**config.mk**
```make
export PLATFORM = ihp-sg13g2
export DESIGN_NAME = mbist_fail_counter
export DESIGN_NICKNAME = d
export VERILOG_FILES = /design/src/rtl/mbist_fail_counter.sv
export SDC_FILE = /design/constraint.sdc
export NUM_CORES = 1
export LEC_CHECK = 0
export BUFFER_PORTS_ARGS = -buffer_cell sg13g2_buf_2
export CAP_MARGIN = 10
export CELL_PAD_IN_SITES_DETAIL_PLACEMENT = 1
export CELL_PAD_IN_SITES_GLOBAL_PLACEMENT = 2
export CORE_AREA = 20 20 83 86
export DETAILED_ROUTE_END_ITERATION = 6
export DIE_AREA = 0 0 103 106
export GPL_ROUTABILITY_DRIVEN = 0
export PLACE_DENSITY_LB_ADDON = 0.3
export SLEW_MARGIN = 20
export SYNTH_ARGS = -nofsm -noshare
export SYNTH_HDL_FRONTEND = slang
export SYNTH_SLANG_ARGS = --single-unit
```
**constraint.sdc**
```tcl
create_clock -name rclk -period 1.2 [get_ports rclk]
set_input_delay 0.24 -clock rclk [delete_from_list [all_inputs] [get_ports rclk]]
set_output_delay 0.24 -clock rclk [all_outputs]
set_load 0.02 [all_outputs]
```
**src/rtl/mbist_fail_counter.sv**
```systemverilog
// mbist_fail_counter: per-array sticky fail flag and saturating fail counter; ports rclk, cluster_grst_l, clear, enable, err -> sticky, cnt
module mbist_fail_counter #(
  parameter int FAIL_CNT_W = 4
) (
  input  logic rclk,
  input  logic cluster_grst_l,
  input  logic clear,
  input  logic enable,
  input  logic err,
  output logic sticky,
  output logic [FAIL_CNT_W-1:0] cnt
);
  always_ff @(posedge rclk) begin
    if (!cluster_grst_l || clear) begin
      sticky <= 1'b0;
      cnt <= '0;
    end else if (enable && err) begin
      sticky <= 1'b1;
      cnt <= &cnt ? cnt : cnt + FAIL_CNT_W'(1);
    end
  end
endmodule

```
==> results of run 1 <==
-- power groups by stage --
stage / logic, µW / registers, µW / clock network [µW]
floorplan: 6.58 / 233 / 0
global placement: 16.8 / 232 / 0
detailed placement: 16.7 / 232 / 0
CTS: 17.0 / 229 / 98.7
global route: 19.3 / 229 / 106
finish: 16.7 / 229 / 94.3
-- cell families (layout without fill, tap and decap cells) --
logic type             Yosys count  after routing  share of synthesized area, %
AND/OR/NAND/NOR                 12             12                          27.7
buffers and inverters            2             15                          2.55
AO/OA/AOI/OAI                    5              5                          10.6
other                            1              5                          1.70
flip-flops                       5              5                          57.4
-- state kept, by name (all words and copies together), names as in the netlist --
register,flops
cnt,4
sticky,1
-- metrics by stage --
step	hold WS, ns	area (µm²)
finish	0.288	570
global route	0.319	570
CTS	0.296	570
detailed placement	0.285	537
global placement	0.288	537
floorplan	0.321	455
-- cells in the mapped netlist --
cell	instances	area share, %
a21oi_1	5	11
and2_1	1	2.1
and3_1	1	3.0
dfrbpq_1	5	57
inv_1	2	2.6
nand2b_1	1	2.1
nand3_1	2	4.3
nand4_1	1	2.6
nor2_1	2	3.4
nor2b_1	1	2.1
nor3_1	2	4.3
nor3_2	1	3.8
tiehi	1	1.7
-- per-layer routing --
| metal | vias to the layer above | global-route usage, % | routed length [µm] |
|---|---|---|---|
| Metal3 | 0 | 1.58 | 313 |
| Metal2 | 78 | 4.69 | 635 |
| Metal4 | 0 | 0 | 0 |
| Metal1 | 118 | - | - |
| Metal5 | - | 0 | 0 |
-- worst paths after layout --
path / startpoint / endpoint / cells past startpoint
worst max-delay path: cnt[1]$_SDFFE_PP0P_ / cnt[2]$_SDFFE_PP0P_ / 3
worst min register to register: sticky$_SDFFE_PP0P_ / sticky$_SDFFE_PP0P_ / 2
worst max register to register: cnt[1]$_SDFFE_PP0P_ / cnt[2]$_SDFFE_PP0P_ / 3
worst min-delay path: sticky$_SDFFE_PP0P_ / sticky$_SDFFE_PP0P_ / 2
-- layout make-up --
cell class,instances,area share [%]
tie,5,6.37
clock inverter,1,0.955
sequential,5,43.0
clock buffer,3,4.78
timing repair buffer,9,14.3
multi-input combinational,17,28.7
inverter,2,1.91
-- worst register-to-register path: stages, from the launching register on --
cell	delay, ns
dfrbpq_1	0.23
nand4_1	0.20
nor3_1	0.16
nor3_2	0.06
==> flow_summary.toml, run 1 <==
[status]
status = "completed"

[place]
dp_hpwl_um = 784
portBuffers = 9
post-place-ws_ns = 0.352
dp.cells = 38

[route]
dr.pass1.iters = 2
drc = 0
wl_um = 948
via_per_inst = 4.67
vias = 196
ant_nets = 0
drt_iter0_markers = 18
wire_per_inst_um = 22.6

[power_and_ir_drop]
p_total_uw = 340
swShare_pct = 15.6
seqPwrFrac_pct = 67.4
peakVddDrop_mv = 1.69
p_leak_uw = 0.195
p_sw_uw = 53.0
p_per_area_nw_per_um2 = 597
internal-power_uw = 287
clockPowerShare_pct = 27.7
comb_power_share_pct = 4.9

[run]
cap_violations = 0

[logic_synthesis]
ys_ff_latch = 5
seq_area_frac_synth_pct = 57.4
synthCells = 25
synth_area_um2 = 426
ys_types = 13
yosysWarnings = 1
postSynthAreaPerCell_um2 = 17.1

[floorplanning]
die-area_um2 = 10900
die_w_um = 103
core_area_um2 = 3770
taps = 0
ios = 10
dieHeight_um = 106
initial_core_util_pct = 11.3
rows = 16

[worst_setup_path]
critical_path_arrival_ns = 0.79
slowest_delay_ns = 0.23
crit_path_cell_trace = "nand4_1 > nor3_1 > nor3_2"
required_ns = 1.22
endpoint_kind = "flip-flop"
crit_type = "reg2reg"
cp_top_family = "simple AND/OR/NAND/NOR gates"
critPathMaxFanout = 5
worst-path-buf-inv = 0
start_kind = "flip-flop"
slowest_stage = "dfrbpq_1"
reg2reg_slack_ns = 0.43

[cells_and_area]
regArea_um2 = 245
post-route-util_pct = 15.1
final_cell_mix = "buf_2, a21oi_1, dfrbpq_1, tiehi, inv_1"
syn_to_final_growth_pct = 33.6
fillers = 305
diodes = 0
layout_commonest_cell = "buf_2"
stdcell_count = 42
final_net_count = 48
layout-drive-gt1-share_pct = 31.0
multi_input_area_um2 = 163

[sta]
layout_setup_ws_ns = 0.432
drv_fanout = 0
finalCriticalPeriod_ns = 0.768
timing.slew.headroom_pct = 92.8
tightest_slew_ns = 0.181
finalSetupViolations = 0
period_share_pct = 64.0
final.setup.tns_ns = 0
slew_violations = 0
final_hold_viol_count = 0
rsz0062_at_grt = "false"
clock_skew_ns = 0.00236
clock.fmax_mhz = 1300

[clock_network]
h-tree-depth = 1
numCtsBuffers = 3
clock_latency_ns = 0.14
cts_root_buffer = "buf_2"
clockBufferDepth = 2
cts.sinks = 5
hold_buffers = 0
ctsResizeCount = 0
cts_tree = "built"
clkTransAtPathRegs_ns = 0.04
cts_setup_buffers = 0

[grt]
grt_pass1_vias = 241
grt_max_degree = 6
grt_pass1_wl_um = 1560
antenna_found_initial = 0
grtUsageTotal_pct = 1.44
overflow = 0

[min_path]
worstHoldPathType = "reg2reg"
(Power assumes the default switching activity.)
==> run 2, diff against run 1 <==
clock period = 0.8 ns   (was 1.2 ns; I/O delays follow)
==> run 2 against run 1 <==
Against the previous run:
- combinational power is 48% higher
- clock power increased by 47%
- wire length grew 1.2%
- global-route usage about the same
- worst hold slack worse by 0.068 ns
- non-clock buffer count increased by 1
- count of clock-buffer cells in the layout stayed put
- register-to-register slack worse by 0.33 ns
- sequential power rose by 50%
- critical endpoint unchanged
==> flow_summary.toml, run 2 (synthesized netlist as in run 1, its figures left out) <==
[clock_network]
h-tree-depth = 1
cts_setup_buffers = 0
clockBufferDepth = 2
cts_tree = "built"
hold_buffers = 0
clock_latency_ns = 0.14
cts_root_buffer = "buf_2"
cts.sinks = 5
numCtsBuffers = 3
ctsResizeCount = 0
clkTransAtPathRegs_ns = 0.04

[worst_setup_path]
required_ns = 0.82
cp_top_family = "simple AND/OR/NAND/NOR gates"
endpoint_kind = "flip-flop"
slowest_stage = "dfrbpq_1"
crit_type = "reg2reg"
worst-path-buf-inv = 0
critical_path_arrival_ns = 0.72
critPathMaxFanout = 4
start_kind = "flip-flop"
crit_path_cell_trace = "nand4_1 > nor3_1 > nor3_2"
slowest_delay_ns = 0.21

[cells_and_area]
fillers = 297
regMostFlops = "cnt"
layout-drive-gt1-share_pct = 30.2
multi_input_area_um2 = 163
layout_commonest_cell = "buf_2"
final_net_count = 49
regArea_um2 = 245
reg_top3 = "cnt (4), sticky (1)"
finish.instance_area_um2 = 577
final_cell_mix = "buf_2, a21oi_1, dfrbpq_1, tiehi, inv_1"
syn_to_final_growth_pct = 35.3
stdcell_count = 43
largest_reg_flops = 4
diodes = 0

[sta]
rsz0062_at_grt = "false"
tightest_slew_ns = 0.156
timing.slew.headroom_pct = 93.8
slew_violations = 0
period_share_pct = 87.0
finalSetupViolations = 0
clock_skew_ns = 0.00321
final.setup.tns_ns = 0
clock.fmax_mhz = 1440
layout_setup_ws_ns = 0.104
drv_fanout = 0
finalCriticalPeriod_ns = 0.696
final_hold_viol_count = 0

[grt]
grt_max_degree = 6
overflow = 0
grtUsageTotal_pct = 1.46
grt_pass1_wl_um = 1530
grt_pass1_vias = 244
antenna_found_initial = 0

[route]
vias = 202
wire_per_inst_um = 22.3
route.metal4.wl_um = 0
drt_iter0_markers = 10
routed-wl-metal3_um = 340
drc = 0
wl_metal2_um = 618
dr.pass1.iters = 2
via_per_inst = 4.70
ant_nets = 0
wl_um = 959

[status]
status = "completed"

[floorplanning]
ios = 10
initial_core_util_pct = 11.3
core_area_um2 = 3770
rows = 16
taps = 0
die_w_um = 103
die-area_um2 = 10900
dieHeight_um = 106

[place]
dp_hpwl_um = 826
portBuffers = 9
dpl_cell_area_um2 = 544
post-place-ws_ns = 0.0725
dp.cells = 39

[power_and_ir_drop]
peakVddDrop_mv = 1.54
p_total_uw = 508
p_per_area_nw_per_um2 = 880
p_leak_uw = 0.196

[min_path]
worstHoldPathType = "in2reg"

[run]
cap_violations = 0
## run 2: changes by cell type in the layout (fill, tap and decap cells not counted), sizes merged
cell | previous run | this run
buf | 12 | 13
## run 2: worst reg2reg max path, stage by stage, from the launching register on
cell	delay, ns
dfrbpq_1	0.21
nand4_1	0.15
nor3_1	0.15
nor3_2	0.07
## run 2: metrics by stage
stage	utilization (%)	hold WS [ns]
after global routing	15.3	0.237
after global placement	14.4	0.289
after CTS	15.3	0.218
after floorplan	-	0.280
final	15.3	0.221
after detailed placement	14.4	0.284
## run 2: area by class of cell
cell class | count | share of cell area [%]
inverters | 2 | 1.89
clock inverters | 1 | 0.943
flip-flops and latches | 5 | 42.5
multi-input cells | 17 | 28.3
tie cells | 5 | 6.29
clock buffers | 3 | 4.72
repair buffers | 10 | 15.4
## run 2: final timing paths
kind | end | slack, ns | depth (start not counted) | start
worst max register to register | cnt[2]$_SDFFE_PP0P_ | 0.10 | 3 | cnt[0]$_SDFFE_PP0P_
worst max-delay path | cnt[2]$_SDFFE_PP0P_ | 0.10 | 3 | cnt[0]$_SDFFE_PP0P_
worst min-delay path | sticky$_SDFFE_PP0P_ | 0.22 | 3 | enable
worst min register to register | sticky$_SDFFE_PP0P_ | 0.29 | 2 | sticky$_SDFFE_PP0P_
## run 2: per-layer routing
layer	global-route usage, %	up-vias	share of wire, %
Metal1	-	121	-
Metal2	4.37	81	64
Metal3	1.88	0	35
Metal4	0	0	0
Metal5	0	-	0
## run 2: power by group
group	switching [µW]	total [µW]	internal (µW)
clock	62.0	139	77.2
combinational	13.5	24.7	11.2
sequential	1.59	344	342
total	77.1	508	431
